`src/rtl/s444_resp_misr.sv`:
```
// s444 response compactor: sequences warm-up, capture and result hold, folding
// the six s444 outputs into a MISR. Optional toggle counter: S444_TOGGLE_CNT_EN.
module s444_resp_misr #(
  parameter int              SIG_W = 16,
  parameter logic [SIG_W-1:0] POLY = 16'h1021,
  parameter logic [SIG_W-1:0] SEED = 16'hFFFF,
  parameter int              WARM  = 4,
  parameter int              LEN_W = 16
) (
  input  logic             CK,
  input  logic             RST,
  input  logic             START,
  input  logic [LEN_W-1:0] LEN,
  input  logic             ACK,
  input  logic             G107,
  input  logic             G108,
  input  logic             G118,
  input  logic             G119,
  input  logic             G167,
  input  logic             G168,
  output logic             BUSY,
  output logic             DONE,
  output logic [SIG_W-1:0] SIG,
  output logic [LEN_W-1:0] TOGL
);

  localparam logic [1:0] S_IDLE    = 2'd0;
  localparam logic [1:0] S_WARMUP  = 2'd1;
  localparam logic [1:0] S_CAPTURE = 2'd2;
  localparam logic [1:0] S_HOLD    = 2'd3;

  localparam int WCNT_W = (WARM > 1) ? $clog2(WARM) : 1;

  logic [1:0]       state;
  logic [WCNT_W-1:0] wcnt;
  logic [LEN_W-1:0] ccnt;
  logic [LEN_W-1:0] len_q;
  logic [SIG_W-1:0] sig_q;
  logic [5:0]       resp;
  logic [SIG_W-1:0] resp_ext;
  logic [SIG_W-1:0] next_sig;
  logic             warm_last;

  assign resp     = {G168, G167, G119, G118, G108, G107};
  assign resp_ext = {{(SIG_W-6){1'b0}}, resp};

  // MISR step: shift out the MSB, fold in the polynomial when it was set.
  assign next_sig = {sig_q[SIG_W-2:0], 1'b0}
                  ^ (sig_q[SIG_W-1] ? POLY : '0)
                  ^ resp_ext;

  // With WARM=0 the WARMUP state is never entered; -1 never matches.
  assign warm_last = (int'(wcnt) == WARM - 1);

  assign BUSY = (state == S_WARMUP) || (state == S_CAPTURE);
  assign DONE = (state == S_HOLD);
  assign SIG  = sig_q;

  // NOTE: sequential state uses non-blocking assignments only, so every
  // register samples the pre-edge value of every other register.
  always_ff @(posedge CK) begin
    if (RST) begin
      state <= S_IDLE;
      wcnt  <= '0;
      ccnt  <= '0;
      len_q <= '0;
      sig_q <= '0;
    end else begin
      case (state)
        S_IDLE: begin
          if (START) begin
            len_q <= LEN;
            sig_q <= SEED;
            wcnt  <= '0;
            ccnt  <= '0;
            if (WARM != 0)     state <= S_WARMUP;
            else if (LEN == '0) state <= S_HOLD;
            else               state <= S_CAPTURE;
          end
        end
        S_WARMUP: begin
          wcnt <= wcnt + 1'b1;
          if (warm_last) begin
            ccnt  <= '0;
            state <= (len_q == '0) ? S_HOLD : S_CAPTURE;
          end
        end
        S_CAPTURE: begin
          sig_q <= next_sig;
          ccnt  <= ccnt + 1'b1;
          // Terminal compare on len_q-1 keeps LEN=all-ones from wrapping.
          if (ccnt == len_q - 1'b1) state <= S_HOLD;
        end
        S_HOLD: begin
          if (ACK) state <= S_IDLE;
        end
        default: state <= S_IDLE;
      endcase
    end
  end

`ifdef S444_TOGGLE_CNT_EN
  logic [5:0]       prev;
  logic [LEN_W-1:0] togl_q;

  always_ff @(posedge CK) begin
    if (RST) begin
      prev   <= '0;
      togl_q <= '0;
    end else begin
      if (state == S_IDLE && START) begin
        togl_q <= '0;
        if (WARM == 0) prev <= resp;
      end
      if (state == S_WARMUP && warm_last) prev <= resp;
      if (state == S_CAPTURE) begin
        prev <= resp;
        if (resp != prev && togl_q != '1) togl_q <= togl_q + 1'b1;
      end
    end
  end

  assign TOGL = togl_q;
`else
  assign TOGL = '0;
`endif

endmodule

```
`config.mk`:
```
export PLATFORM = ihp-sg13g2
export DESIGN_NAME = s444_resp_misr
export DESIGN_NICKNAME = d
export VERILOG_FILES = /design/src/rtl/s444_resp_misr.sv
export SDC_FILE = /design/constraint.sdc
export NUM_CORES = 1
export LEC_CHECK = 0
export BUFFER_PORTS_ARGS = -buffer_cell sg13g2_buf_2
export CAP_MARGIN = 0
export CORE_MARGIN = 20
export CORE_UTILIZATION = 56
export CTS_CLUSTER_SIZE = 6
export DETAILED_ROUTE_END_ITERATION = 10
export GPL_ROUTABILITY_DRIVEN = 0
export MAX_ROUTING_LAYER = Metal4
export PLACE_DENSITY = 0.87
export SETUP_SLACK_MARGIN = 0.15
export SYNTH_ARGS = -nofsm -noshare
export SYNTH_HDL_FRONTEND = slang
export SYNTH_SLANG_ARGS = --single-unit
```
`constraint.sdc`:
```
create_clock -name CK -period 2.1 [get_ports CK]
set_clock_uncertainty 0.1 [all_clocks]
set_input_delay 0.315 -clock CK [delete_from_list [all_inputs] [get_ports CK]]
set_output_delay 0.315 -clock CK [all_outputs]
set_load 0.05 [all_outputs]
```
==> out/qor.txt, run 1 <==
Setup TNS: 0 ns
Number of remaining DRC errors: 0
Number of diodes: 0
Detailed-route vias per instance: 5.53
DR WL/cell: 21.4 µm
CP arrival: 1.64 ns
# Taps: 0
Fillers: 471
Hold Fails Final Rpt: 0
Reg area: 2550 µm²
Grt ovf: 0
Post-DP HPWL: 8.20 mm
Hold_buf cts: 0
CP Cell Sequence: nor4_2 > nand4_1 > o21ai_1 > and4_1 > nand4_1 > o21ai_1
Post-CTS Resized: 0
Vias in the first global route: 2598
Status: completed
Total CTS buffers: 9
Max Buffers Root-to-Sink: 2
Root Driver: buf_4
Fraction of layout cells with a size suffix above 1: 0.116
Initial Util: 0.586
Crit-path slowest cell: nand4_1
Fin nets: 499
Final Core Density: 0.689
Post-CTS setup repair buffer count: 0
Total track usage: 0.105
DR pass1 iterations: 4
Synthesized instance count: 363
Die height: 138 µm
Clk slew on worst S/H paths: 0.06 ns
YS warnings: 1
Die Area: 19200 µm²
Worst slew margin: 0.842
Synthesized cell area: 5430 µm²
P&R area growth vs syn: 17.5%
Synth Flop Type: dfrbpq_1
Clock latency on the worst-skew pair: 0.24 ns
Peak VDD IR: 3.36 mV
Max-fanout violation count: 0
Pwr/cell area: 329 nW/µm²
1st-iter DRT viols: 113
Non-Filler Instances: 475
Register area share after synthesis: 0.470
CP endpoint kind: register
Placed Cells: 462
HP Class: input pin to register
Crit path kind: register to register
CP max stage delay: 0.35 ns
Pin count of the biggest net entering global routing: 9
Port bufs: 43
Multi-input gate area: 2580 µm²
First-pass GRT wire length: 16.4 mm
Leak: 204 nW
Fin crit share: 0.775
RSZ-0062 raised after global routing: no
Distinct cells, synth: 29
Period minus WS final: 1.63 ns
Core ar.: 9250 µm²
Worst slew pin tran: 0.396 ns
Crit path launch type: register
Die width: 138 µm
WP data required: 2.12 ns
Max Cap Viol: 0
TritonCTS Sinks: 52
Initial antenna violation count: 0
Max Clock Freq: 0.615 GHz
Vias post-DR: 2627
Cell row count: 25
Final wirelength: 10.1 mm
Crit-path max FO: 5
Synthesized area per cell: 14.9 µm²
#FFs+latches synth: 52
Fin. max-slew vios: 0
Final setup fails: 0
H-tree depth: 3
I/O pins: 60
CTS tree: built
DRT antenna net count: 0
[area by class of cell]
type / instances / share of cell area
tie: 68 / 0.0774
clock buffer: 9 / 0.0205
timing repair buffer: 62 / 0.0828
inverter: 14 / 0.0120
sequential: 52 / 0.400
multi-input combinational: 266 / 0.404
clock inverter: 4 / 0.00342
[power by group]
group          internal (W)  switching, W  total [W]
sequential          0.00139     0.0000309    0.00142
combinational      0.000101      0.000190   0.000291
clock              0.000164      0.000225   0.000389
total               0.00165      0.000446    0.00210
[sequential cells by signal, indices dropped and copies added (netlist names)]
name   flops
len_q     16
state      2
SIG       16
wcnt       2
ccnt      16
[cells by family after synthesis]
| family | Yosys count | share of synthesized area |
|---|---|---|
| simple gates | 163 | 0.253 |
| compound gates | 64 | 0.113 |
| flops | 52 | 0.470 |
| buf+inv | 43 | 0.0528 |
| xor+xnor | 32 | 0.0856 |
| mux | 7 | 0.0241 |
| other cells | 2 | 0.00268 |
[worst paths after layout]
check / start / to / slack, ns / cells past startpoint
hold reg to reg: SIG[10] / SIG[10] / 0.23 / 2
setup reg to reg: len_q[0] / state[0] / 0.47 / 6
setup / recovery: len_q[0] / state[0] / 0.47 / 6
hold / removal: LEN[8] / len_q[8] / 0.14 / 3
[per-stage QoR]
stage | hold slack (ns) | worst slack (ns) | total power, W | instance area [µm²]
2_1_floorplan | 0.195 | 0.593 | 0.00165 | 5900
3_3_place_gp | 0.209 | 0.584 | 0.00171 | 6220
3_5_place_dp | 0.214 | 0.477 | 0.00173 | 6220
4_1_cts | 0.132 | 0.472 | 0.00211 | 6370
5_1_grt | 0.126 | 0.329 | 0.00217 | 6370
6_report | 0.140 | 0.473 | 0.00210 | 6370
[worst max-delay path: cells and delay by family, from the launching register on]
kind | cells | cell delay, ns
simple gates | 4 | 0.92
flops | 1 | 0.22
compound gates | 2 | 0.27
[layer usage]
layer	routed length [µm]	up-vias	part of all wire	GRT usage
Metal4	242	0	0.024	0
Metal2	5620	1159	0.55	0.206
Metal1	-	1405	-	-
Metal5	0	-	0	-
Metal3	4280	63	0.42	0.107
[cells in the mapped netlist, types with 2 or more instances]
| cell type | count | area [µm²] |
|---|---|---|
| mux2_1 | 5 | 90.7 |
| nor2b_1 | 8 | 72.6 |
| nand2b_1 | 4 | 36.3 |
| nor3_1 | 4 | 36.3 |
| a221oi_1 | 2 | 29.0 |
| mux2_2 | 2 | 39.9 |
| a21oi_1 | 28 | 254 |
| xor2_1 | 20 | 290 |
| and2_1 | 4 | 36.3 |
| inv_1 | 14 | 76.2 |
| o21ai_1 | 27 | 245 |
| buf_1 | 29 | 210 |
| nand4_1 | 14 | 152 |
| a22oi_1 | 3 | 32.5 |
| nand3b_1 | 3 | 38.1 |
| nand3_1 | 13 | 118 |
| and3_1 | 3 | 38.1 |
| nor4_1 | 4 | 43.5 |
| nand2_1 | 43 | 312 |
| dfrbpq_1 | 52 | 2550 |
| xnor2_1 | 12 | 174 |
| nor2_1 | 59 | 428 |
| a21o_1 | 4 | 50.8 |
[cells in the final DEF (no fill, tap or decap), types with 8 or more instances in the layout]
cell type / instances
buf_2: 43
inv_1: 18
xnor2_1: 12
nand3_1: 13
buf_1: 19
tiehi: 52
nand2_1: 43
o21ai_1: 27
xor2_1: 20
tielo: 16
a21oi_1: 28
nand4_1: 14
nor2b_1: 8
dfrbpq_1: 52
nor2_1: 59
buf_4: 9
(Power assumes the default switching activity.)
==> run 2: changes to the inputs <==
- clock period: 2.1 -> 1.7 ns (I/O delays scaled with it)
==> run 2 against run 1 <==
Against the previous run: sequential share of layout area is 0.33 points lower; setup slack worse by 0.27 ns; register-to-register slack worse by 0.27 ns; clock power is 21% higher; maximum frequency is 9.0% higher; die area stayed put; critical path depth stayed put; first-iteration DRC count is 16% higher.
==> out/qor.txt, run 2 (synthesis results as in run 1) <==
Multi-input gate area: 2600 µm²
Final Core Density: 0.695
Most common cell after layout, fill and taps aside: nor2_1
Max-fanout violation count: 0
Die height: 138 µm
CP Cell Sequence: nor4_2 > nand4_1 > mux2_1 > a221oi_1 > nand4_1 > o21ai_1
Die Area: 19200 µm²
CTS tree: built
Initial antenna violation count: 0
CP arrival: 1.50 ns
1st-iter DRT viols: 131
Hold_buf cts: 0
Vias post-DR: 2558
Setup WS pre-CTS: 0.165 ns
Crit path kind: register to register
Worst slew margin: 0.898
Period minus WS final: 1.49 ns
HP Start: LEN[1]
Gr busiest metal: Metal2
Core ar.: 9250 µm²
RSZ-0062 raised after global routing: yes
Number of remaining DRC errors: 0
First-pass GRT wire length: 16.5 mm
Hold Fails Final Rpt: 0
Max Clock Freq: 0.670 GHz
Pwr/cell area: 402 nW/µm²
Peak VDD IR: 5.52 mV
Worst slew pin tran: 0.256 ns
Number of diodes: 0
Setup TNS: 0 ns
Fin crit share: 0.878
Crit-path max FO: 4
Metal4 usage: 0
Clock latency on the worst-skew pair: 0.23 ns
Fraction of layout cells with a size suffix above 1: 0.121
Die width: 138 µm
Reg area: 2550 µm²
CP max stage delay: 0.23 ns
Cell row count: 25
Fin nets: 503
Final WS setup: 0.207 ns
P&R area growth vs syn: 18.5%
R2r endpoint: state[0]
Crit path launch type: register
Crit-path slowest cell: nor4_2
Worst Hold Depth: 3
Metal3 GRT Util: 0.107
Fin area: 6430 µm²
Post-DP HPWL: 8.19 mm
Leak: 199 nW
WP data required: 1.71 ns
WHS Endpoint: len_q[1]
Flop2flop setup slack: 0.21 ns
Fillers: 473
Clk slew on worst S/H paths: 0.05 ns
Area after DPL: 6240 µm²
Grt ovf: 0
Fin. max-slew vios: 0
# Taps: 0
Total track usage: 0.104
Pin count of the biggest net entering global routing: 9
Placed Cells: 465
HP Class: input pin to register
Max Cap Viol: 0
DRT antenna net count: 0
DR pass1 iterations: 4
Final wirelength: 10.1 mm
Initial Util: 0.586
Reg2Reg Launch Point: len_q[1]
TritonCTS Sinks: 52
Max Buffers Root-to-Sink: 2
Vias in the first global route: 2665
Final setup fails: 0
Status: completed
Root Driver: buf_4
Metal2 Usage GRT: 0.204
Port bufs: 43
Detailed-route vias per instance: 5.34
DR WL/cell: 21.1 µm
Cell mode on critical path: nand4_1
Non-Filler Instances: 479
Total CTS buffers: 9
Commonest cells after routing, fill and taps aside: 59 x nor2_1, 52 x dfrbpq_1, 52 x tiehi
Worst Reg-to-Reg Cells: 6
I/O pins: 60
H-tree depth: 3
CP endpoint kind: register
==> run 2: per-stage QoR <==
stage,hold WS [ns],power [W]
after floorplan,0.195,0.00204
after global placement,0.209,0.00212
after detailed placement,0.212,0.00213
after CTS,0.0730,0.00259
after global routing,0.0661,0.00267
final,0.0856,0.00259
==> run 2: worst max path at each step <==
| stage | end | from | slack, ns |
|---|---|---|---|
| 2_1_floorplan | state[0] | len_q[0] | 0.20 |
| 5_1_grt | state[0] | len_q[1] | 0.14 |
| 4_1_cts | state[0] | len_q[0] | 0.17 |
| 6_report | state[0] | len_q[1] | 0.21 |
| 3_5_place_dp | state[0] | len_q[0] | 0.17 |
| 3_3_place_gp | state[0] | len_q[0] | 0.24 |
==> run 2: cell type report <==
type | instances | share of cell area
inverters | 14 | 0.0119
repair buffers | 66 | 0.0870
clock inverters | 4 | 0.00339
tie cells | 68 | 0.0768
multi-input cells | 266 | 0.404
flip-flops and latches | 52 | 0.396
clock buffers | 9 | 0.0203
==> run 2: metal layers <==
layer	up-vias	routed length, µm
Metal4	0	425
Metal5	-	0
Metal2	1083	5610
Metal3	68	4080
Metal1	1407	-
==> run 2: critical path: cells and delay by family, from the launching register on <==
| kind | cells | cell delay (ns) |
|---|---|---|
| compound gates | 2 | 0.28 |
| flops | 1 | 0.22 |
| mux | 1 | 0.17 |
| simple gates | 3 | 0.60 |
==> run 2: timing repair <==
action                                  CTS  global route
setup buffers                             0             1
gates resized for setup                   0             3
endpoints found under the setup margin    0             2
==> run 2: report_power, final <==
group	internal [W]	switching [W]
Clock	0.000202	0.000266
Combinational	0.000128	0.000236
Sequential	0.00171	0.0000394
==> run 3: changes to the inputs <==
- CORE_UTILIZATION: 56 -> 51
- PLACE_DENSITY: 0.87 -> 0.84
- clock period: 1.7 -> 1.3 ns (I/O delays scaled with it)
==> run 3 against run 2 <==
Against the previous run: the flow now finishes with violations (setup timing); hold slack got worse by 0.065 ns; sequential share of layout area fell by 2.8 points; cell area rose by 8.1%; clock power rose by 41%; first-iteration DRC count rose by 74%; critical endpoint unchanged.
==> out/qor.txt, run 3 (synthesis results as in run 1) <==
Peak VDD IR: 7.06 mV
Multi-input gate area: 2660 µm²
Gr busiest metal: Metal2
Number of diodes: 0
Max Clock Freq: 0.689 GHz
Die Area: 20500 µm²
Final setup fails: 4
Hold_buf cts: 0
Clock latency on the worst-skew pair: 0.25 ns
Post-DP HPWL: 8.91 mm
HP Class: input pin to register
Status: finished with violations
Total track usage: 0.109
Initial antenna violation count: 0
DR pass1 iterations: 4
Die width: 143 µm
Period minus WS final: 1.45 ns
Pwr/cell area: 502 nW/µm²
Overall power: 0.00348 W
Total CTS buffers: 9
Pin count of the biggest net entering global routing: 9
Vias in the first global route: 2879
Crit path kind: register to register
Grt ovf: 0
DR WL/cell: 22.3 µm
1st-iter DRT viols: 228
Metal4 usage: 0
Hold Fails Final Rpt: 0
H-tree depth: 3
R2r endpoint: state[0]
Top delay family on crit path: simple AND/OR/NAND/NOR gates
Reg area: 2560 µm²
# Taps: 0
Cell mode on critical path: a21o_1
WHS Endpoint: len_q[6]
Fraction of layout cells with a size suffix above 1: 0.190
Die height: 143 µm
CP Buf/Inv Count: 2
Crit-path max FO: 4
CP arrival: 1.48 ns
Cell row count: 26
Fin nets: 553
Worst slew margin: 0.911
CP endpoint kind: register
Metal2 Usage GRT: 0.222
Worst slew pin tran: 0.222 ns
Leak: 232 nW
Core ar.: 10100 µm²
Crit-path slowest cell: nor4_2
Fillers: 498
Reg2Reg Launch Point: len_q[1]
Root Driver: buf_4
Max Cap Viol: 0
WP data required: 1.32 ns
CTS tree: built
Worst Hold Depth: 3
Final wirelength: 11.9 mm
Metal3 GRT Util: 0.105
Port bufs: 43
CP Cell Sequence: nor4_2 > buf_2 > buf_1 > a21o_1 > a21o_1 > and4_1 > nand4_1 > o21ai_1
Crit path launch type: register
CP max stage delay: 0.23 ns
Max-fanout violation count: 0
Initial Util: 0.537
Fin. max-slew vios: 0
Commonest cells after routing, fill and taps aside: 62 x buf_2, 57 x nor2_1, 55 x buf_1
HP Start: LEN[6]
First-pass GRT wire length: 18.0 mm
Detailed-route vias per instance: 5.50
Vias post-DR: 2926
Number of remaining DRC errors: 0
TritonCTS Sinks: 52
RSZ-0062 raised after global routing: yes
Fin crit share: 1.12
Flop2flop setup slack: -0.15 ns
Setup TNS: -0.255 ns
Violated checks: setup timing
P&R area growth vs syn: 28.0%
Most common cell after layout, fill and taps aside: buf_2
DRT antenna net count: 0
Clk slew on worst S/H paths: 0.06 ns
Worst Reg-to-Reg Cells: 8
Max Buffers Root-to-Sink: 2
Final WS setup: -0.151 ns
I/O pins: 60
[run 3: cell count changes in the layout (fill, tap and decap cells not counted), sizes merged]
cell | before | now
buf | 75 | 128
[run 3: what timing repair did]
item / CTS / global route
pin swaps: 21 / 14
hold endpoints to repair: 0 / 0
setup buffers: 15 / 5
resized for setup: 24 / 10
endpoints found under the setup margin: 42 / 45
[run 3: area by class of cell]
cell class | instances | area share
Clock inverter | 4 | 0.00313
Multi-Input combinational cell | 266 | 0.383
Sequential cell | 52 | 0.369
Timing Repair Buffer | 116 | 0.141
Tie cell | 68 | 0.0711
Inverter | 14 | 0.0112
Clock buffer | 12 | 0.0219
[run 3: stage by stage]
| stage | std cells | setup WS (ns) | util | area [µm²] | hold slack, ns |
|---|---|---|---|---|---|
| finish | 532 | -0.151 | 0.688 | 6950 | 0.0209 |
| global route | 532 | -0.264 | 0.688 | 6950 | 0.000946 |
| CTS | 527 | -0.161 | 0.681 | 6870 | 0.0116 |
| detailed placement | 496 | -0.167 | 0.645 | 6510 | 0.212 |
| global placement | 496 | -0.0943 | 0.645 | 6510 | 0.209 |
| floorplan | 429 | -0.133 | - | 5960 | 0.195 |
[run 3: per-layer routing]
metal   vias to the layer above  routed length, µm
Metal5                        -                  0
Metal4                        0                677
Metal3                      118               4540
Metal2                     1297               6650
Metal1                     1511                  -
[run 3: power by group]
part           switching (W)  internal, W
combinational       0.000339     0.000201
sequential         0.0000428      0.00224
clock               0.000369     0.000291
[run 3: how the worst max path moves through the flow]
| stage | endpoint | startpoint | cells after the start | slack, ns |
|---|---|---|---|---|
| detailed placement | state[0] | len_q[3] | 6 | -0.17 |
| global route | state[0] | len_q[1] | 7 | -0.26 |
| global placement | state[0] | len_q[3] | 7 | -0.09 |
| finish | state[0] | len_q[1] | 8 | -0.15 |
| CTS | state[0] | len_q[1] | 7 | -0.16 |
| floorplan | state[0] | len_q[1] | 6 | -0.13 |
[run 3: worst register-to-register path, stage by stage, from the launching register on]
cell and delay [ns]:
dfrbpq_2 0.20, nor4_2 0.23, buf_2 0.15, buf_1 0.08
a21o_1 0.11, a21o_1 0.10, and4_1 0.14, nand4_1 0.11
o21ai_1 0.11
